This run uses the ASAP7 PDK with modified .lib files. The gates' delay, capacitance and power values were changed, so the results differ from those of the original ASAP7. The other PDK files (.lef, .gds, wire RC) are unchanged.

`config.mk`:
```
export PLATFORM = asap7
export DESIGN_NAME = tlb_fill_ctrl
export DESIGN_NICKNAME = d
export VERILOG_FILES = /design/src/rtl/tlb_fill_ctrl.sv
export SDC_FILE = /design/constraint.sdc
export NUM_CORES = 1
export LEC_CHECK = 0
export ABC_AREA = 1
export BUFFER_PORTS_ARGS = -buffer_cell BUFx2_ASAP7_75t_R
export CAP_MARGIN = 30
export CORE_UTILIZATION = 45
export CORNER = TC
export DETAILED_ROUTE_END_ITERATION = 8
export PLACE_DENSITY_LB_ADDON = 0.08
export SKIP_CTS_REPAIR_TIMING = 1
export SLEW_MARGIN = 20
export SYNTH_ARGS = -nofsm -noshare
export SYNTH_HDL_FRONTEND = slang
export SYNTH_SLANG_ARGS = --single-unit
export TC_NLDM_LIB_FILES = /design/modified/asap7sc7p5t_AO_RVT_TT_nldm_211120.lib /design/modified/asap7sc7p5t_INVBUF_RVT_TT_nldm_220122.lib /design/modified/asap7sc7p5t_OA_RVT_TT_nldm_211120.lib /design/modified/asap7sc7p5t_SIMPLE_RVT_TT_nldm_211120.lib /design/modified/asap7sc7p5t_SEQ_RVT_TT_nldm_220123.lib
```
`constraint.sdc`:
```
# times in ps, capacitances in fF
create_clock -name clk_i -period 287 [get_ports clk_i]
set_clock_uncertainty 10 [all_clocks]
set_input_delay 71.75 -clock clk_i [delete_from_list [all_inputs] [get_ports clk_i]]
set_output_delay 71.75 -clock clk_i [all_outputs]
set_load 5 [all_outputs]
```
`src/rtl/tlb_fill_ctrl.sv`:
```
// TLB refill controller: on a miss walks one PTE, picks a victim entry and writes it,
// or reports a page fault when the PTE is not present.
module tlb_fill_ctrl #(
    parameter int unsigned Entries = 8,
    parameter int unsigned VpnW    = 20,
    parameter int unsigned PfnW    = 20
) (
    input  logic               clk_i,
    input  logic               rst_ni,
    input  logic               miss_req_i,
    input  logic [VpnW-1:0]    miss_vpn_i,
    output logic               miss_ack_o,
    output logic               fault_o,
    input  logic [9:0]         ptbr_base_i,
    output logic               pte_req_o,
    output logic [31:0]        pte_addr_o,
    input  logic               pte_rdy_i,
    input  logic [31:0]        pte_data_i,
    input  logic [Entries-1:0] entry_valid_i,
    input  logic               flush_i,
    output logic               wr_en_o,
    output logic [2:0]         wr_idx_o,
    output logic [VpnW-1:0]    wr_vpn_o,
    output logic [PfnW-1:0]    wr_pfn_o,
    output logic [1:0]         wr_flags_o
);

    typedef enum logic [2:0] {StIdle, StReq, StFill, StFault, StHold} state_e;

    state_e            state_q, state_d;
    logic [VpnW-1:0]   vpn_q, vpn_d;
    logic [31:0]       pte_addr_q, pte_addr_d;
    logic [2:0]        rr_ptr_q, rr_ptr_d;
    logic [2:0]        wr_idx_q, wr_idx_d;
    logic [VpnW-1:0]   wr_vpn_q, wr_vpn_d;
    logic [PfnW-1:0]   wr_pfn_q, wr_pfn_d;
    logic [1:0]        wr_flags_q, wr_flags_d;

    logic [2:0] victim;
    logic       found_invalid;
    logic       all_valid;

    // Lowest-index invalid entry wins; round-robin only once the array is full.
    always_comb begin
        victim        = rr_ptr_q;
        found_invalid = 1'b0;
        for (int i = 0; i < Entries; i++) begin
            if (!found_invalid && !entry_valid_i[i]) begin
                victim        = 3'(i);
                found_invalid = 1'b1;
            end
        end
        all_valid = &entry_valid_i;
    end

    always_comb begin
        state_d    = state_q;
        vpn_d      = vpn_q;
        pte_addr_d = pte_addr_q;
        rr_ptr_d   = rr_ptr_q;
        wr_idx_d   = wr_idx_q;
        wr_vpn_d   = wr_vpn_q;
        wr_pfn_d   = wr_pfn_q;
        wr_flags_d = wr_flags_q;
        unique case (state_q)
            StIdle: begin
                if (miss_req_i) begin
                    vpn_d      = miss_vpn_i;
                    pte_addr_d = {ptbr_base_i, miss_vpn_i, 2'b00};
                    state_d    = StReq;
                end
            end
            StReq: begin
                if (pte_rdy_i) begin
                    if (pte_data_i[0]) begin
                        wr_vpn_d   = vpn_q;
                        wr_pfn_d   = pte_data_i[31:12];
                        wr_flags_d = {pte_data_i[1], 1'b1};
                        state_d    = StFill;
                    end else begin
                        state_d = StFault;
                    end
                end
            end
            StFill: begin
                wr_idx_d = victim;
                if (all_valid) rr_ptr_d = rr_ptr_q + 3'd1;
                state_d = StHold;
            end
            StFault: state_d = StHold;
            StHold:  state_d = StIdle;
            default: state_d = StIdle;
        endcase
        if (flush_i) rr_ptr_d = 3'd0;
    end

    always_ff @(posedge clk_i) begin
        if (!rst_ni) begin
            state_q    <= StIdle;
            vpn_q      <= '0;
            pte_addr_q <= '0;
            rr_ptr_q   <= '0;
            wr_idx_q   <= '0;
            wr_vpn_q   <= '0;
            wr_pfn_q   <= '0;
            wr_flags_q <= '0;
        end else begin
            state_q    <= state_d;
            vpn_q      <= vpn_d;
            pte_addr_q <= pte_addr_d;
            rr_ptr_q   <= rr_ptr_d;
            wr_idx_q   <= wr_idx_d;
            wr_vpn_q   <= wr_vpn_d;
            wr_pfn_q   <= wr_pfn_d;
            wr_flags_q <= wr_flags_d;
        end
    end

    // A flush landing on the fill cycle drops the write but still acks, forcing a re-lookup.
    assign pte_req_o  = (state_q == StReq);
    assign pte_addr_o = pte_addr_q;
    assign miss_ack_o = (state_q == StFill) || (state_q == StFault);
    assign fault_o    = (state_q == StFault);
    assign wr_en_o    = (state_q == StFill) && !flush_i;
    assign wr_idx_o   = (state_q == StFill) ? victim : wr_idx_q;
    assign wr_vpn_o   = wr_vpn_q;
    assign wr_pfn_o   = wr_pfn_q;
    assign wr_flags_o = wr_flags_q;

endmodule
```
`asap7_excerpts/config.mk`:
```
# From asap7/config.mk (excerpt)
# The design's config.mk overrides what is set with ?=.
export DONT_USE_CELLS          = *x1p*_ASAP7* *xp*_ASAP7*
export DONT_USE_CELLS          += SDF* ICG*
export IO_PLACER_H             ?= M4
export IO_PLACER_V             ?= M5
export PLACE_DENSITY ?= 0.60
export MIN_ROUTING_LAYER       ?= M2
export MIN_CLK_ROUTING_LAYER   ?= M4
export MAX_ROUTING_LAYER       ?= M7
```
`asap7_excerpts/tech.lef`:
```
# From asap7/lef/asap7_tech_1x_201209.lef (excerpt)
LAYER M2
  TYPE ROUTING ;
  DIRECTION HORIZONTAL ;
  WIDTH 0.018 ;
  PITCH 0.045 0.036 ;
END M2
LAYER M3
  TYPE ROUTING ;
  DIRECTION VERTICAL ;
  PITCH 0.036 ;
  WIDTH 0.018 ;
END M3
LAYER M4
  TYPE ROUTING ;
  DIRECTION HORIZONTAL ;
  PITCH 0.048 ;
  WIDTH 0.024 ;
END M4
LAYER M5
  TYPE ROUTING ;
  DIRECTION VERTICAL ;
  PITCH 0.048 ;
  WIDTH 0.024 ;
END M5
LAYER M6
  TYPE ROUTING ;
  DIRECTION HORIZONTAL ;
  PITCH 0.064 ;
  WIDTH 0.032 ;
END M6
LAYER M7
  TYPE ROUTING ;
  DIRECTION VERTICAL ;
  PITCH 0.064 ;
  WIDTH 0.032 ;
  TYPE ROUTING ;
  DIRECTION VERTICAL ;
END M7
# From asap7/lef/asap7sc7p5t_28_R_1x_220121a.lef (excerpt)
SITE asap7sc7p5t
  CLASS CORE ;
  SIZE 0.054 BY 0.270 ;
END asap7sc7p5t
```
`asap7_excerpts/setRC.tcl`:
```
# From asap7/setRC.tcl (excerpt)
# kohm/um and fF/um, for estimates until the routed wires are extracted.
set_layer_rc -layer M2 -resistance 4.62311E-02 -capacitance 1.84542E-01
set_layer_rc -layer M3 -resistance 3.63251E-02 -capacitance 1.53955E-01
set_layer_rc -layer M4 -resistance 2.03083E-02 -capacitance 1.89434E-01
set_layer_rc -layer M5 -resistance 1.93005E-02 -capacitance 1.71593E-01
set_layer_rc -layer M6 -resistance 1.18619E-02 -capacitance 1.76146E-01
set_layer_rc -layer M7 -resistance 1.25311E-02 -capacitance 1.47030E-01
set_wire_rc -signal -resistance 3.23151E-02 -capacitance 1.73323E-01
set_wire_rc -clock -resistance 5.13971E-02 -capacitance 1.44549E-01
```
`asap7_excerpts/modified/cells.lib`:
```
/* modified .lib (not the original values) */
/* Excerpt of the modified library that the flow read. It holds, for a selection of cell families,
   the type with the most instances after synthesis (run 1). It also covers part of the worst setup
   path after layout (run 1). Some of that path's arcs have their delay table, with only the index
   points near the path's slews and loads. Of an arc's conditions, only those that set its delay on
   the path are kept. The other tables are samples, cut to their first index points. All files have
   the units and conditions of the first. Other cells, attributes and tables are omitted. */
/* /design/modified/asap7sc7p5t_AO_RVT_TT_nldm_211120.lib (modified) */
library (asap7sc7p5t_AO_RVT_TT_nldm_211120) {
  delay_model : table_lookup;
  capacitive_load_unit (1,ff);
  leakage_power_unit : "1pW";
  time_unit : "1ps";
  voltage_unit : "1V";
  nom_voltage : 0.7;
  lu_table_template (delay_template_7x7_x1) {
    variable_1 : input_net_transition;
    variable_2 : total_output_net_capacitance;
  }
  power_lut_template (power_template_7x7_x1) {
    variable_1 : input_transition_time;
    variable_2 : total_output_net_capacitance;
  }
  cell (AO21x2_ASAP7_75t_R) {
    area : 0.10206;
    pin (Y) {
      direction : output;
      function : "(A1 * A2) + (B)";
      timing () {
        related_pin : "B";
        timing_sense : positive_unate;
        timing_type : combinational;
        when : "(!A1 * A2)";
        cell_rise (delay_template_7x7_x1) {
          index_1 ("10, 20, 40");
          index_2 ("1.44, 2.88, 5.76");
          values ( \
            "19.3666, 23.0234, 29.6387", \
            "22.9689, 26.5964, 33.2488", \
            "28.607, 32.2035, 39.0366" \
          );
        }
      }
    }
    pin (A1) {
      direction : input;
      capacitance : 0.411691;
    }
    pin (A2) {
      direction : input;
      capacitance : 0.423132;
    }
    pin (B) {
      direction : input;
      capacitance : 0.42361;
    }
  }
  cell (AOI21x1_ASAP7_75t_R) {
    area : 0.11664;
    leakage_power () {
      value : 69.8275;
    }
    pin (Y) {
      direction : output;
      function : "(!A1 * !B) + (!A2 * !B)";
      internal_power () {
        related_pin : "B";
        when : "(!A1 * !A2)";
        rise_power (power_template_7x7_x1) {
          index_1 ("5, 10, 20");
          index_2 ("0.36, 0.72");
          values ( \
            "0.304388, 0.309125", \
            "0.297494, 0.303385", \
            "0.29718, 0.297107" \
          );
        }
      }
    }
    pin (A1) {
      direction : input;
      capacitance : 0.823265;
    }
    pin (A2) {
      direction : input;
      capacitance : 0.712834;
    }
    pin (B) {
      direction : input;
      capacitance : 0.839434;
    }
  }
}
/* /design/modified/asap7sc7p5t_INVBUF_RVT_TT_nldm_220122.lib (modified) */
library (asap7sc7p5t_INVBUF_RVT_TT_nldm_211120) {
  lu_table_template (delay_template_7x7_x1) {
    variable_1 : input_net_transition;
    variable_2 : total_output_net_capacitance;
  }
  power_lut_template (power_template_7x7_x1) {
    variable_1 : input_transition_time;
    variable_2 : total_output_net_capacitance;
  }
  cell (BUFx2_ASAP7_75t_R) {
    area : 0.0729;
    leakage_power () {
      value : 113.234;
    }
    pin (Y) {
      direction : output;
      function : "A";
    }
    pin (A) {
      direction : input;
      capacitance : 0.528936;
    }
  }
  cell (BUFx6f_ASAP7_75t_R) {
    area : 0.1458;
    pin (Y) {
      direction : output;
      function : "A";
      timing () {
        related_pin : "A";
        timing_sense : positive_unate;
        timing_type : combinational;
        cell_fall (delay_template_7x7_x1) {
          index_1 ("5, 10, 20, 40");
          index_2 ("2.88, 5.76");
          values ( \
            "18.5513, 21.182", \
            "20.6924, 23.3254", \
            "24.8747, 27.4703", \
            "31.9102, 34.6347" \
          );
        }
      }
    }
    pin (A) {
      direction : input;
      capacitance : 1.19084;
    }
  }
  cell (INVx1_ASAP7_75t_R) {
    area : 0.04374;
    leakage_power () {
      value : 43.9966;
    }
    pin (Y) {
      direction : output;
      function : "!A";
      internal_power () {
        related_pin : "A";
        rise_power (power_template_7x7_x1) {
          index_1 ("5, 10");
          index_2 ("0.72, 1.44");
          values ( \
            "0.117929, 0.121014", \
            "0.11275, 0.115661" \
          );
        }
      }
    }
    pin (A) {
      direction : input;
      capacitance : 0.588932;
    }
  }
  cell (INVx2_ASAP7_75t_R) {
    area : 0.05832;
    pin (Y) {
      direction : output;
      function : "!A";
      timing () {
        related_pin : "A";
        timing_sense : negative_unate;
        timing_type : combinational;
        cell_fall (delay_template_7x7_x1) {
          index_1 ("20, 40, 80, 160");
          index_2 ("1.44, 2.88");
          values ( \
            "9.78699, 13.2369", \
            "12.8518, 17.6202", \
            "16.7682, 23.3642", \
            "21.6168, 30.74" \
          );
        }
      }
    }
    pin (A) {
      direction : input;
      capacitance : 1.13317;
    }
  }
}
/* /design/modified/asap7sc7p5t_OA_RVT_TT_nldm_211120.lib (modified) */
library (asap7sc7p5t_OA_RVT_TT_nldm_211120) {
  lu_table_template (delay_template_7x7_x1) {
    variable_1 : input_net_transition;
    variable_2 : total_output_net_capacitance;
  }
  cell (OA21x2_ASAP7_75t_R) {
    area : 0.10206;
    leakage_power () {
      value : 149.37;
    }
    pin (Y) {
      direction : output;
      function : "(A1 * B) + (A2 * B)";
      timing () {
        related_pin : "A1";
        timing_sense : positive_unate;
        timing_type : combinational;
        cell_rise (delay_template_7x7_x1) {
          index_1 ("5, 10");
          index_2 ("1.44, 2.88, 5.76");
          values ( \
            "20.6142, 24.2184, 30.4742", \
            "22.1006, 25.7024, 31.9504" \
          );
        }
      }
    }
    pin (A1) {
      direction : input;
      capacitance : 0.504762;
    }
    pin (A2) {
      direction : input;
      capacitance : 0.532251;
    }
    pin (B) {
      direction : input;
      capacitance : 0.521115;
    }
  }
}
/* /design/modified/asap7sc7p5t_SIMPLE_RVT_TT_nldm_211120.lib (modified) */
library (asap7sc7p5t_SIMPLE_RVT_TT_nldm_211120) {
  lu_table_template (delay_template_7x7_x1) {
    variable_1 : input_net_transition;
    variable_2 : total_output_net_capacitance;
  }
  cell (AND3x1_ASAP7_75t_R) {
    area : 0.08748;
    leakage_power () {
      value : 70.532;
    }
    pin (Y) {
      direction : output;
      function : "(A * B * C)";
      timing () {
        related_pin : "A";
        timing_sense : positive_unate;
        timing_type : combinational;
        cell_rise (delay_template_7x7_x1) {
          index_1 ("5, 10");
          index_2 ("0.72, 1.44, 2.88");
          values ( \
            "30.0074, 35.1893, 44.0513", \
            "31.7826, 37.0293, 45.7895" \
          );
        }
      }
    }
    pin (A) {
      direction : input;
      capacitance : 0.442316;
    }
    pin (B) {
      direction : input;
      capacitance : 0.414761;
    }
    pin (C) {
      direction : input;
      capacitance : 0.414217;
    }
  }
  cell (NAND2x1_ASAP7_75t_R) {
    area : 0.08748;
    leakage_power () {
      value : 78.4625;
    }
    pin (Y) {
      direction : output;
      function : "(!A) + (!B)";
    }
    pin (A) {
      direction : input;
      capacitance : 0.980281;
    }
    pin (B) {
      direction : input;
      capacitance : 0.980428;
    }
  }
  cell (NAND2x2_ASAP7_75t_R) {
    area : 0.1458;
    pin (Y) {
      direction : output;
      function : "(!A) + (!B)";
      timing () {
        related_pin : "B";
        timing_sense : negative_unate;
        timing_type : combinational;
        cell_fall (delay_template_7x7_x1) {
          index_1 ("20, 40");
          index_2 ("1.44, 2.88");
          values ( \
            "13.062, 16.726", \
            "16.4327, 21.5035" \
          );
        }
      }
    }
    pin (A) {
      direction : input;
      capacitance : 1.90283;
    }
    pin (B) {
      direction : input;
      capacitance : 2.01912;
    }
  }
  cell (NOR2x1_ASAP7_75t_R) {
    area : 0.08748;
    leakage_power () {
      value : 50.8789;
    }
    pin (Y) {
      direction : output;
      function : "(!A * !B)";
    }
    pin (A) {
      direction : input;
      capacitance : 0.730993;
    }
    pin (B) {
      direction : input;
      capacitance : 0.742541;
    }
  }
  cell (NOR2x2_ASAP7_75t_R) {
    area : 0.1458;
    pin (Y) {
      direction : output;
      function : "(!A * !B)";
      timing () {
        related_pin : "B";
        timing_sense : negative_unate;
        timing_type : combinational;
        cell_fall (delay_template_7x7_x1) {
          index_1 ("20, 40, 80");
          index_2 ("1.44, 2.88");
          values ( \
            "18.4139, 23.3142", \
            "24.0522, 30.7967", \
            "31.7557, 40.7851" \
          );
        }
      }
    }
    pin (A) {
      direction : input;
      capacitance : 1.40948;
    }
    pin (B) {
      direction : input;
      capacitance : 1.49711;
    }
  }
  cell (OR2x2_ASAP7_75t_R) {
    area : 0.08748;
    leakage_power () {
      value : 177.219;
    }
    pin (Y) {
      direction : output;
      function : "(A) + (B)";
      timing () {
        related_pin : "A";
        timing_sense : positive_unate;
        timing_type : combinational;
        cell_rise (delay_template_7x7_x1) {
          index_1 ("5, 10");
          index_2 ("1.44, 2.88, 5.76");
          values ( \
            "30.8387, 36.4619, 46.5211", \
            "33.7791, 39.4289, 49.4927" \
          );
        }
      }
    }
    pin (A) {
      direction : input;
      capacitance : 0.435777;
    }
    pin (B) {
      direction : input;
      capacitance : 0.447857;
    }
  }
  cell (TIELOx1_ASAP7_75t_R) {
    area : 0.04374;
    leakage_power () {
      value : 2.00326;
    }
    pin (L) {
      direction : output;
      function : "0";
    }
  }
  cell (XNOR2x2_ASAP7_75t_R) {
    area : 0.16038;
    leakage_power () {
      value : 217.614;
    }
    pin (Y) {
      direction : output;
      function : "(A * B) + (!A * !B)";
      timing () {
        related_pin : "A";
        timing_sense : positive_unate;
        timing_type : combinational;
        when : "B";
        cell_rise (delay_template_7x7_x1) {
          index_1 ("5, 10");
          index_2 ("1.44, 2.88");
          values ( \
            "19.6628, 22.9812", \
            "20.6995, 24.0175" \
          );
        }
      }
    }
    pin (A) {
      direction : input;
      capacitance : 0.768397;
    }
    pin (B) {
      direction : input;
      capacitance : 0.742875;
    }
  }
}
/* /design/modified/asap7sc7p5t_SEQ_RVT_TT_nldm_220123.lib (modified) */
library (asap7sc7p5t_SEQ_RVT_TT_nldm_220123) {
  lu_table_template (delay_template_7x7) {
    variable_1 : input_net_transition;
    variable_2 : total_output_net_capacitance;
  }
  power_lut_template (passive_power_template_7x1) {
    variable_1 : input_transition_time;
  }
  cell (DFFHQNx1_ASAP7_75t_R) {
    area : 0.2916;
    leakage_power () {
      value : 126.355;
    }
    pin (QN) {
      direction : output;
      function : "IQN";
      timing () {
        related_pin : "CLK";
        timing_sense : non_unate;
        timing_type : rising_edge;
        cell_fall (delay_template_7x7) {
          index_1 ("10, 20, 40");
          index_2 ("1.44, 2.88");
          values ( \
            "68.0765, 78.888", \
            "72.3312, 83.1406", \
            "79.6496, 90.4567" \
          );
        }
      }
    }
    pin (CLK) {
      direction : input;
      capacitance : 0.398778;
      internal_power () {
        when : "(!D * !QN)";
        fall_power (passive_power_template_7x1) {
          index_1 ("5, 10");
          values ( \
            "0.832064, 0.827087" \
          );
        }
      }
    }
    pin (D) {
      direction : input;
      capacitance : 0.46941;
    }
    ff (IQN,IQNN) {
      clocked_on : "CLK";
      next_state : "!D";
    }
  }
}
```
# results with the modified .lib
# Word-level counts from Yosys, hierarchy flattened
# Index checks and enable logic that the tools add are counted.
# word_totals
reg_bits	101
out_inout_bits	81
# op_classes
addsub	1
eq_ne	5
n_mux	20
bitwise_logic	1
reduce_logical	30
# op_table
cell	n
$mux W3	11
$logic_not A1 Y1	14
$pmux W3 S3	1
$reduce_and A9 Y1	1
$logic_and A1 B1 Y1	8
$mux W1	8
$eq A3 B2 Y1 const B	2
$reduce_and A2 Y1	2
$reduce_or A2 Y1	2
$add A3 B1 Y3 const B	1
$eq A3 B1 Y1 const B	1
$logic_not A3 Y1	1
$reduce_and A3 Y1	1
$ne A2 B1 Y1 const B	1
$ne A2 B2 Y1 const B	1
$logic_or A1 B1 Y1	1
$not A1 Y1	1

# Longest topological paths before layout
# Gate-level depths: netlist (run 1).
# logic_depth
ltp_word	22
ltp_mapped	7
depth_no_buf	7

# Least setup slack after synthesis (run 1)
# Ideal clock, no wire load.
# synth_timing
path_type	reg2out
startpoint	reg state_q[2]
endpoint	out wr_idx_o[2]
arrival_time_ps	256.6
required_time_ps	205.2
path_slack_ps	-51.4
path_stages_with_launch	8
cell_sequence	DFFHQNx1 -> INVx1 -> NOR2x2 -> NAND2x2 -> INVx1 -> NAND2x1 -> AO21x1 -> NAND2x1
# synth_between
elab_chain_len	2
# synth_lines
item	line_no	text
start, declared	30	state_e state_q, state_d;
start signal, assigned	99	state_q <= StIdle;
start signal, assigned	108	state_q <= state_d;
$eq A3 B2 Y1	125	assign wr_idx_o = (state_q == StFill) ? victim : wr_idx_q;
$mux W3	125	
end, declared	22	output logic [2:0] wr_idx_o,
# No other way between the ends.

# Worst setup path after layout (run 1)
# Same ends and word-level chain as after synthesis.

# Use of the excerpt's cells after synthesis (run 1)
# synth_cells_by_type
cell_type	n	area_um2
INVx1	85	3.718
AOI21x1	82	9.564
DFFHQNx1	81	23.620
OA21x2	32	3.266
BUFx2	17	1.239
NAND2x1	14	1.225
NOR2x1	4	0.350
AND3x1	3	0.262
BUFx6f	2	0.292
NAND2x2	2	0.292
NOR2x2	2	0.292
XNOR2x2	1	0.160
OR2x2	1	0.087
TIELOx1	1	0.044
other types (10)	65	6.940
all cells	392	51.351

# Worst setup path after layout (run 1), arc by arc
# Extracted parasitics: loads include the wires, and delays are computed at the effective capacitance, not at the whole load.
# layout_launch
path_type	reg2out
launch_clk_at_ps	73.2
# layout_path_arcs
cell_type	arc	edge_in_out	wire_delay_in_ps	in_slew_ps	fanout	load_fF	cell_delay_ps
DFFHQNx1	CLK -> QN	rise -> fall	0.0	26.0	3	1.68	76.3
INVx1	A -> Y	fall -> rise	0.1	35.0	1	1.61	20.5
NOR2x2	B -> Y	rise -> fall	0.1	23.8	2	2.83	24.4
NAND2x2	B -> Y	fall -> rise	0.3	35.3	4	3.39	28.3
INVx2	A -> Y	rise -> fall	0.3	40.5	2	1.70	13.7
NAND2x1	B -> Y	fall -> rise	0.1	15.3	1	0.51	13.7
AO21x2	B -> Y	rise -> rise	0.0	24.6	2	2.81	27.6
NAND2x2	B -> Y	rise -> fall	0.2	20.4	1	1.27	12.7
BUFx6f	A -> Y	fall -> fall	0.1	13.9	1	5.30	24.2
# layout_path_end
arrival_time_ps	316.7
required_time_ps	205.3
path_slack_ps	-111.4

# results with the modified .lib
==> metrics.log, run 1 <==
[metrics] Setup WS pre-CTS: -75.4 ps
[metrics] setup-violating endpoint count in the final report: ~50
[metrics] global-route wire length before repair: 1660 um
[metrics] post-CTS clock slew at the launch and capture registers of the worst setup and hold paths: 26 ps
[metrics] share of synthesized area occupied by flip-flops and latches: 0.460
[metrics] crit path launch type: flip-flop
[metrics] post-synthesis cell area: 51.4 um^2
[metrics] gate count after technology mapping: between 300 and 400
[metrics] Placement Cell Area: 65.8 um^2
[metrics] Die Footprint: ~160 um^2
[metrics] most common library cell in the layout ignoring fill and taps: BUFx2_ASAP7_75t_R
[metrics] transition time at the pin with the least slew margin: 117 ps
[metrics] leakage power of the design: 54.9 nW
[metrics] Peak Freq: around 2500 MHz
[metrics] CTS HTree Levels: 3
[metrics] unrepaired setup endpoints after global routing: yes
[metrics] time the worst path needs with I/O delays and setup: between 300 and 400 ps
[metrics] final setup slack of the worst path: -111 ps
[metrics] Post-Layout Inst Area: roughly 75 um^2
[metrics] CP Class: reg -> out
[metrics] violations in the final reports: setup timing
[metrics] number of warning messages in the yosys log: 1
[metrics] most frequent cells in the layout: BUFx2_ASAP7_75t_R (137), BUFx3_ASAP7_75t_R (104), INVx1_ASAP7_75t_R (82), AOI21x1_ASAP7_75t_R (82), DFFHQNx1_ASAP7_75t_R (81)
[metrics] max_cap viols: 0
[metrics] number of iterations in the first detailed-routing pass: 2
[metrics] Placeable Area: 112 um^2
[metrics] WL final: around 1100 um
[metrics] final critical-path share of the clock period: 1.39
[metrics] path class of the lowest-slack min-delay path: in -> reg
[metrics] leading area contributor after synthesis: DFFHQNx1_ASAP7_75t_R
[metrics] Yosys top cell area share: 0.460
[metrics] Ant. Diodes: 0
[metrics] number of top-level pins: 156
[metrics] iteration-0 DRC count of the detailed router: 49
[metrics] mean cell area of the mapped netlist: approximately 0.13 um^2
[metrics] vias post-DR: between 4k and 5k
[metrics] ratio of routed vias to standard cells: ~5.7
[metrics] final net count: between 700 and 800
[metrics] category of the worst setup path capture point: output port
[metrics] maximum number of pins on one net before global-route repair: 26
[metrics] Routability Congestion: approximately 0.52
[metrics] total number of clock tree sinks: just over 80
[metrics] Rows: 39
[metrics] initial core utilization: 0.458
[metrics] global route overflow: 0
[metrics] outcome: complete, but fails checks
[metrics] CTS buffer count: 9
[metrics] Worst-Skew Late Latency: roughly 74 ps
[metrics] average wire length per cell after detail routing: 1.53 um
[metrics] die span in x: roughly 13 um
[metrics] Hold Slack: approximately 4.6 ps
[metrics] Clock Tree Buf Depth: 2
[metrics] final number of hold-violating endpoints: 0
[metrics] max_slew headroom: 0.635
[metrics] layout cell share with drive strength beyond 1: 0.502
[metrics] Area growth, synth to finish: 46.4%
[metrics] CTS tree: built
[metrics] count of input and output buffers: between 100 and 150
[metrics] Sum Neg Setup Slack: -1500 ps
[metrics] maximum fanout along the worst path: 4
[metrics] Async SR Flop Fraction: 0
[metrics] die height: around 13 um
[metrics] via count of the first global-routing pass: 3,712
[metrics] buffer type at the clock tree root: BUFx4_ASAP7_75t_R
[metrics] Peak VDD IR: between 5 and 6 mV
[metrics] leading register cell type out of synthesis: DFFHQNx1_ASAP7_75t_R
[metrics] Antenna Nets Post-Route: 0
[metrics] detailed placer's ending HPWL: around 810 um
[metrics] GRT Resource Usage Total: 0.0782
[metrics] DR DRC count: 0
[metrics] number of max-slew violations in the final report: 0
[metrics] leading cell types by total area after synthesis: DFFHQNx1_ASAP7_75t_R (46%), AOI21x1_ASAP7_75t_R (19%), INVx1_ASAP7_75t_R (7.2%)
[metrics] required time at the worst-slack endpoint: approximately 210 ps
[metrics] Arrival @ worst endpoint: about 320 ps
[metrics] register bit count reported by yosys: around 80
[metrics] final core occ: 0.671
[metrics] total power per unit cell area: between 10,000 and 15,000 nW/um^2
[metrics] Unique masters post-synth: 24
[where the power goes]
group / internal, mW / switching, mW
sequential: 0.523 / 0.0131
combinational: 0.120 / 0.100
clock: 0.142 / 0.0988
[per-stage QoR]
stage | instances | power (mW)
floorplan | 393 | 0.668
global placement | 624 | 0.730
detailed placement | 624 | 0.731
CTS | 640 | 0.955
global route | 716 | 1.02
finish | 716 | 0.997
[path summary, 6_finish.rpt]
check	from	end	slack [ps]	depth (start not counted)
setup / recovery	state_q[2]	wr_idx_o[2]	-111	8
hold / removal	pte_data_i[30]	wr_pfn_o[18]	5	3
setup reg to reg	state_q[0]	wr_vpn_o[5]	-31	6
hold reg to reg	vpn_q[2]	wr_vpn_o[2]	55	1
[Yosys cell counts (all sizes together) (2+ instances only)]
master and number:
AOI211 2, BUF 26, NAND2 16, AND3 3
AOI21 82, OA21 32, NAND3 3, INV 85
OAI21 23, DFFHQN 81, NOR2 6, AND2 2
AO21 26
[cells by family (layout without fill, tap and decap cells)]
kind of cell	count (synthesis)	after routing	synth area share
buffers and inverters	111	355	0.115
AO/OA/AOI/OAI	165	165	0.353
XOR/XNOR	2	2	0.00625
flip-flops	81	81	0.460
AND/OR/NAND/NOR	32	33	0.0647
other	1	2	0.000852
[registers in the layout, summed over array words and instances (netlist names)]
register / cells
wr_flags_o: 2
pte_addr_o: 11
state_q: 3
rr_ptr_q: 3
wr_vpn_o: 20
wr_pfn_o: 20
wr_idx_q: 3
vpn_q: 19
[worst max-delay path, stage by stage (launching register included)]
cell	delay (ps)
DFFHQNx1_ASAP7_75t_R	76
INVx1_ASAP7_75t_R	21
NOR2x2_ASAP7_75t_R	24
NAND2x2_ASAP7_75t_R	28
INVx2_ASAP7_75t_R	14
NAND2x1_ASAP7_75t_R	14
AO21x2_ASAP7_75t_R	28
NAND2x2_ASAP7_75t_R	13
BUFx6f_ASAP7_75t_R	24
[final cells by class]
class                      count  area, um^2
fill                         639        36.8
clock inverter                 1      0.0729
timing repair buffer         254        21.4
multi-input combinational    200        22.2
inverter                      85        3.76
clock buffer                  15        1.72
tie                            2      0.0875
sequential                    81        23.6
tap                           78        2.27
[layer usage]
layer / share of wire / up-vias / wire length [um] / GRT usage
M1: - / 1721 / - / -
M2: 0.39 / 2071 / 422 / 0.167
M3: 0.46 / 222 / 507 / 0.140
M4: 0.095 / 86 / 104 / 0.0420
M5: 0.056 / 0 / 61 / 0.0380
M6: 0 / 0 / 0 / 0
M7: 0 / - / 0 / 0
(Power assumes the default switching activity.)
==> run 2: changes to the inputs <==
--- a/config.mk
+++ b/config.mk
@@ -10,6 +10,7 @@
 export CAP_MARGIN = 30
 export CORE_UTILIZATION = 45
 export CORNER = TC
+export CTS_CLUSTER_DIAMETER = 8
 export DETAILED_ROUTE_END_ITERATION = 8
 export PLACE_DENSITY_LB_ADDON = 0.08
 export SKIP_CTS_REPAIR_TIMING = 1
--- a/constraint.sdc
+++ b/constraint.sdc
@@ -3,4 +3,4 @@
 set_clock_uncertainty 10 [all_clocks]
 set_input_delay 71.75 -clock clk_i [delete_from_list [all_inputs] [get_ports clk_i]]
 set_output_delay 71.75 -clock clk_i [all_outputs]
-set_load 5 [all_outputs]
+set_load 1 [all_outputs]
# results with the modified .lib
==> run 2 against run 1 <==
The flow still finishes with violations (setup timing). Highest routed layer unchanged. Hold slack better by 0.32 ps. Total power shrank 5.9%. Global-route usage about the same. Worst setup slack better by 5.9 ps. Sequential power about the same. Non-clock buffer count shrank 22. Via count is 3.0% lower. Die area unchanged. Count of clock-buffer cells in the layout down 2. Critical path depth unchanged. Clock power is 7% lower.
==> metrics.log, run 2 (synthesis results as in run 1) <==
[metrics] setup-violating endpoint count in the final report: 16
[metrics] CP Class: reg -> out
[metrics] Antenna Nets Post-Route: 0
[metrics] Clock Power Share: 0.240
[metrics] final setup slack of the worst path: -105 ps
[metrics] wire length on M3: 516 um
[metrics] part of the total power dissipated in sequential elements: 0.572
[metrics] required time at the worst-slack endpoint: 205 ps
[metrics] FF-to-FF End: rr_ptr_q[2]
[metrics] category of the worst setup path capture point: output port
[metrics] vias post-DR: roughly 4.0k
[metrics] slowest stage cell on the critical path: DFFHQNx1_ASAP7_75t_R
[metrics] detailed placer's ending HPWL: 798 um
[metrics] final number of hold-violating endpoints: 0
[metrics] die span in x: ~13 um
[metrics] Routability Congestion: around 0.52
[metrics] CP peak stage delay: 76 ps
[metrics] internal power: 0.760 mW
[metrics] Placeable Area: roughly 110 um^2
[metrics] destination of the worst hold path: pte_addr_o[28]
[metrics] CTS HTree Levels: 3
[metrics] number of max-slew violations in the final report: 0
[metrics] launching point of the worst reg2reg path: state_q[2]
[metrics] switching power share of the total: 0.190
[metrics] Worst Reg-to-Reg Cells: 9
[metrics] iteration-0 DRC count of the detailed router: 28
[metrics] Placement Cell Area: between 60 and 70 um^2
[metrics] Cell Chain, Critical Path: INVx1, NOR2x2, NAND2x2, INVx2, NAND2x1, AO21x1, NAND2x1, BUFx3
[metrics] transition time at the pin with the least slew margin: 121 ps
[metrics] time the worst path needs with I/O delays and setup: approximately 400 ps
[metrics] Rows: 39
[metrics] outcome: complete, but fails checks
[metrics] maximum number of pins on one net before global-route repair: 30
[metrics] M4 routed wirelength: just under 100 um
[metrics] Top cell by count, worst path: NAND2x1_ASAP7_75t_R
[metrics] worst reg2reg setup slack: -22 ps
[metrics] Die Footprint: approximately 160 um^2
[metrics] max_slew headroom: 0.623
[metrics] final critical-path share of the clock period: 1.37
[metrics] total number of clock tree sinks: 81
[metrics] initial core utilization: 0.458
[metrics] ratio of routed vias to standard cells: between 5 and 6
[metrics] Worst-Skew Late Latency: a little over 70 ps
[metrics] crit path launch type: flip-flop
[metrics] Ant. Diodes: 0
[metrics] DR DRC count: 0
[metrics] final net count: a little under 700
[metrics] Max Used Layer: M5
[metrics] total power per unit cell area: between 10,000 and 15,000 nW/um^2
[metrics] path class of the lowest-slack min-delay path: in -> reg
[metrics] WL final: 1080 um
[metrics] Clock Tree Buf Depth: 2
[metrics] count of input and output buffers: around 140
[metrics] Area growth, synth to finish: 41.1%
[metrics] GRT Resource Usage Total: 0.0783
[metrics] CTS buffer count: 9
[metrics] average wire length per cell after detail routing: roughly 1.6 um
[metrics] die height: roughly 13 um
[metrics] most common library cell in the layout ignoring fill and taps: BUFx2_ASAP7_75t_R
[metrics] via count of the first global-routing pass: approximately 3.7k
[metrics] worst hold stages: 2
[metrics] most frequent cells in the layout: BUFx2_ASAP7_75t_R (156), INVx1_ASAP7_75t_R (83), AOI21x1_ASAP7_75t_R (82)
[metrics] buffer type at the clock tree root: BUFx4_ASAP7_75t_R
[metrics] violations in the final reports: setup timing
[metrics] switching power: 0.178 mW
[metrics] Post-Layout Inst Area: 72.4 um^2
[metrics] Routed M2 length: between 300 and 400 um
[metrics] layout cell share with drive strength beyond 1: 0.479
[metrics] number of iterations in the first detailed-routing pass: 3
[metrics] Arrival @ worst endpoint: 311 ps
[metrics] number of top-level pins: approximately 160
[metrics] max_cap viols: 0
[metrics] unrepaired setup endpoints after global routing: yes
[metrics] Peak Freq: 2550 MHz
[metrics] CTS tree: built
[metrics] global route overflow: 0
[metrics] Comb power frac: 0.188
[metrics] Peak VDD IR: between 5 and 6 mV
[metrics] maximum fanout along the worst path: 4
[metrics] leakage power of the design: between 40 and 50 nW
[metrics] Hold Slack: 4.92 ps
[metrics] Worst Hold Launch: ptbr_base_i[6]
[metrics] post-CTS clock slew at the launch and capture registers of the worst setup and hold paths: around 26 ps
[metrics] global-route wire length before repair: 1650 um
## run 2: routing by layer
layer  global-route usage  vias to the layer above
M7                      0                        -
M6                      0                        0
M5                 0.0421                        0
M4                 0.0371                       90
M3                  0.147                      213
M2                  0.161                     2003
M1                      -                     1673
## run 2: layout make-up
class	count	area, um^2
Sequential cell	81	23.6
Fill cell	656	39.6
Multi-Input combinational cell	199	22.1
Inverter	85	3.75
Tie cell	2	0.0875
Timing Repair Buffer	232	19.0
Tap cell	78	2.27
Clock inverter	2	0.146
Clock buffer	13	1.52
## run 2: worst max path at each step
stage | depth (start not counted) | endpoint | from
after floorplan | 7 | wr_idx_o[2] | state_q[2]
after global placement | 8 | wr_idx_o[0] | entry_valid_i[2]
after detailed placement | 8 | wr_idx_o[0] | entry_valid_i[0]
after CTS | 8 | wr_idx_o[2] | state_q[2]
after global routing | 8 | wr_idx_o[2] | state_q[2]
final | 8 | wr_idx_o[2] | state_q[2]
## run 2: power groups by stage
stage	logic (mW)	clock network [mW]	registers, mW
finish	0.176	0.225	0.536
global route	0.185	0.239	0.538
CTS	0.138	0.228	0.538
detailed placement	0.138	0	0.559
global placement	0.137	0	0.558
floorplan	0.0778	0	0.557
## run 2: through the flow
stage / util / setup TNS, ps / power (mW) / std cells / worst slack [ps]
2_1_floorplan: - / -52.5 / 0.635 / 393 / -13.1
3_3_place_gp: 0.582 / -105 / 0.695 / 619 / -42.8
3_5_place_dp: 0.582 / -112 / 0.696 / 619 / -44.9
4_1_cts: 0.597 / -607 / 0.905 / 634 / -112
5_1_grt: 0.647 / -1153 / 0.962 / 692 / -126
6_report: 0.647 / -661 / 0.938 / 692 / -105
## run 2: worst max-delay path, delay by kind of cell (launching register included)
kind / cells / cell delay [ps]
flops: 1 / 76
compound gates: 1 / 26
buf+inv: 3 / 55
simple gates: 4 / 80
==> run 3: changes to the inputs <==
--- a/config.mk
+++ b/config.mk
@@ -10,6 +10,7 @@
 export CAP_MARGIN = 30
 export CORE_UTILIZATION = 45
 export CORNER = TC
+export CTS_BUF_LIST = BUFx16f_ASAP7_75t_R
 export CTS_CLUSTER_DIAMETER = 8
 export DETAILED_ROUTE_END_ITERATION = 8
 export PLACE_DENSITY_LB_ADDON = 0.08
# results with the modified .lib
==> run 3 against run 2 <==
The run still ends with setup timing unresolved. Worst setup slack gained 23 ps. Sequential power up 2%. Routed wire length fell by 5.6%. Sequential share of layout area is 1.4 points higher. Register-to-register slack improved by 3 ps. Total power increased by 17%. Non-clock buffer count fell by 52. Count of clock-buffer cells in the layout down 4. Clock power is 81% higher. Sequential cell count did not move. Via count shrank 6.3%. Critical path type unchanged. Highest routed layer unchanged.
==> metrics.log, run 3 (synthesis results as in run 1) <==
[metrics] total number of clock tree sinks: 81
[metrics] via count of the first global-routing pass: around 3.7k
[metrics] total power per unit cell area: approximately 16,000 nW/um^2
[metrics] iteration-0 DRC count of the detailed router: 34
[metrics] worst hold stages: 3
[metrics] switching power: a little under 0.2 mW
[metrics] most common library cell in the layout ignoring fill and taps: BUFx2_ASAP7_75t_R
[metrics] CTS HTree Levels: 3
[metrics] final net count: about 630
[metrics] Sum Neg Setup Slack: -472 ps
[metrics] DR DRC count: 0
[metrics] path class of the lowest-slack min-delay path: in -> reg
[metrics] vias post-DR: around 3.7k
[metrics] initial core utilization: 0.458
[metrics] detailed placer's ending HPWL: 798 um
[metrics] internal power: about 0.9 mW
[metrics] number of max-slew violations in the final report: 0
[metrics] outcome: complete, but fails checks
[metrics] Filler cells: 634
[metrics] GRT Resource Usage Total: 0.0789
[metrics] category of the worst setup path capture point: output port
[metrics] Peak Freq: 2700 MHz
[metrics] global-route wire length before repair: between 1500 and 2000 um
[metrics] Ant. Diodes: 0
[metrics] number of iterations in the first detailed-routing pass: 2
[metrics] post-CTS clock slew at the launch and capture registers of the worst setup and hold paths: 12 ps
[metrics] worst setup path start: state_q[2]
[metrics] Worst-Skew Late Latency: around 55 ps
[metrics] part of the total power dissipated in sequential elements: 0.498
[metrics] CP Class: reg -> out
[metrics] Routability Congestion: 0.522
[metrics] launching point of the worst reg2reg path: state_q[1]
[metrics] Rows: 39
[metrics] switching power share of the total: 0.178
[metrics] transition time at the pin with the least slew margin: between 100 and 150 ps
[metrics] max_cap viols: 0
[metrics] wire length on M3: roughly 480 um
[metrics] Clock Power Share: 0.372
[metrics] M4 demand-to-capacity share in global routing: 0.0371
[metrics] max_slew headroom: 0.623
[metrics] FF-to-FF End: rr_ptr_q[1]
[metrics] Arrival @ worst endpoint: between 200 and 300 ps
[metrics] M2 Usage GRT: 0.163
[metrics] cell count after placement: approximately 620
[metrics] final critical-path share of the clock period: 1.29
[metrics] Routed M2 length: 374 um
[metrics] leakage power of the design: 46.6 nW
[metrics] required time at the worst-slack endpoint: 205 ps
[metrics] global-route layer with the greatest usage: M2
[metrics] ratio of routed vias to standard cells: roughly 5.8
[metrics] WL final: about 1000 um
[metrics] Die Footprint: about 160 um^2
[metrics] worst setup path endpoint: wr_idx_o[2]
[metrics] Placeable Area: 112 um^2
[metrics] layout cell share with drive strength beyond 1: 0.423
[metrics] CTS tree: built
[metrics] violations in the final reports: setup timing
[metrics] final setup slack of the worst path: -82.8 ps
[metrics] buffer type at the clock tree root: BUFx16f_ASAP7_75t_R
[metrics] Antenna Nets Post-Route: 0
[metrics] average wire length per cell after detail routing: approximately 1.6 um
[metrics] worst reg2reg setup slack: -19 ps
[metrics] time the worst path needs with I/O delays and setup: between 300 and 400 ps
[metrics] final cell count without fillers: 640
[metrics] Peak VDD IR: 8.11 mV
[metrics] CTS buffer count: 9
[metrics] die span in x: about 13 um
[metrics] Clock Tree Buf Depth: 2
[metrics] most frequent cells in the layout: BUFx2_ASAP7_75t_R (140), INVx1_ASAP7_75t_R (87), AOI21x1_ASAP7_75t_R (82)
[metrics] global-route M3 utilization: 0.147
[metrics] Comb power frac: 0.130
[metrics] Area growth, synth to finish: 35.3%
[metrics] count of input and output buffers: between 100 and 150
[metrics] M4 routed wirelength: between 90 and 100 um
[metrics] setup-violating endpoint count in the final report: 10
[metrics] crit path launch type: flip-flop
[metrics] die height: roughly 13 um
[metrics] maximum number of pins on one net before global-route repair: 30
[metrics] number of top-level pins: between 150 and 200
[metrics] maximum fanout along the worst path: 4
[metrics] final number of hold-violating endpoints: 0
[metrics] global route overflow: 0
[metrics] unrepaired setup endpoints after global routing: yes
[metrics] Worst Reg-to-Reg Cells: 8
==> run 3: changes by cell type in the layout (fill, tap and decap cells not counted), moves of 3 or more <==
cell	delta
BUFx16f_ASAP7_75t_R	+9
BUFx2_ASAP7_75t_R	-16
BUFx3_ASAP7_75t_R	-34
BUFx4_ASAP7_75t_R	-8
BUFx8_ASAP7_75t_R	-3
INVx1_ASAP7_75t_R	+4
==> run 3: power by group through the flow <==
| stage | combinational [mW] | clock (mW) | sequential [mW] |
|---|---|---|---|
| 2_1_floorplan | 0.0778 | 0 | 0.557 |
| 3_3_place_gp | 0.137 | 0 | 0.558 |
| 3_5_place_dp | 0.138 | 0 | 0.559 |
| 4_1_cts | 0.138 | 0.412 | 0.546 |
| 5_1_grt | 0.150 | 0.424 | 0.547 |
| 6_report | 0.142 | 0.408 | 0.546 |
==> run 3: area by class of cell <==
| type | count | area, um^2 | area share |
|---|---|---|---|
| flip-flops and latches | 81 | 23.6 | 0.340 |
| clock inverters | 6 | 0.321 | 0.00462 |
| multi-input cells | 199 | 22.1 | 0.318 |
| well taps | 78 | 2.27 | 0.0327 |
| tie cells | 2 | 0.0875 | 0.00126 |
| clock buffers | 9 | 2.89 | 0.0415 |
| repair buffers | 180 | 14.5 | 0.208 |
| inverters | 85 | 3.75 | 0.0539 |
==> run 3: worst min-delay path by stage <==
stage / startpoint / to
after floorplan: wr_pfn_o[0] / wr_pfn_o[0]
after global placement: wr_pfn_o[7] / wr_pfn_o[7]
after detailed placement: wr_pfn_o[0] / wr_pfn_o[0]
after CTS: miss_vpn_i[17] / vpn_q[17]
after global routing: miss_vpn_i[17] / vpn_q[17]
final: pte_data_i[24] / wr_pfn_o[12]
==> run 3: stage by stage <==
step | cell area (um^2) | utilization | total power, mW | worst slack [ps] | hold WS [ps]
floorplan | 51.6 | - | 0.635 | -13.1 | 52.9
global placement | 65.2 | 0.582 | 0.695 | -42.8 | 54.2
detailed placement | 65.2 | 0.582 | 0.696 | -44.9 | 55.1
CTS | 68.5 | 0.611 | 1.10 | -88.1 | 26.6
global route | 69.5 | 0.620 | 1.12 | -99.1 | 24.8
finish | 69.5 | 0.620 | 1.10 | -82.8 | 27.5
==> run 3: layer usage <==
layer / up-vias / part of all wire
M1: 1569 / -
M2: 1867 / 0.37
M3: 204 / 0.47
M4: 87 / 0.095
M5: 0 / 0.065
M6: 0 / 0
M7: - / 0
==> run 3: critical path: stages, from the launching register on <==
cell                  delay [ps]
DFFHQNx1_ASAP7_75t_R          72
INVx1_ASAP7_75t_R             17
NOR2x2_ASAP7_75t_R            24
NAND2x2_ASAP7_75t_R           21
INVx2_ASAP7_75t_R             13
NAND2x1_ASAP7_75t_R           11
AO21x1_ASAP7_75t_R            31
NAND2x1_ASAP7_75t_R           21
BUFx3_ASAP7_75t_R             23
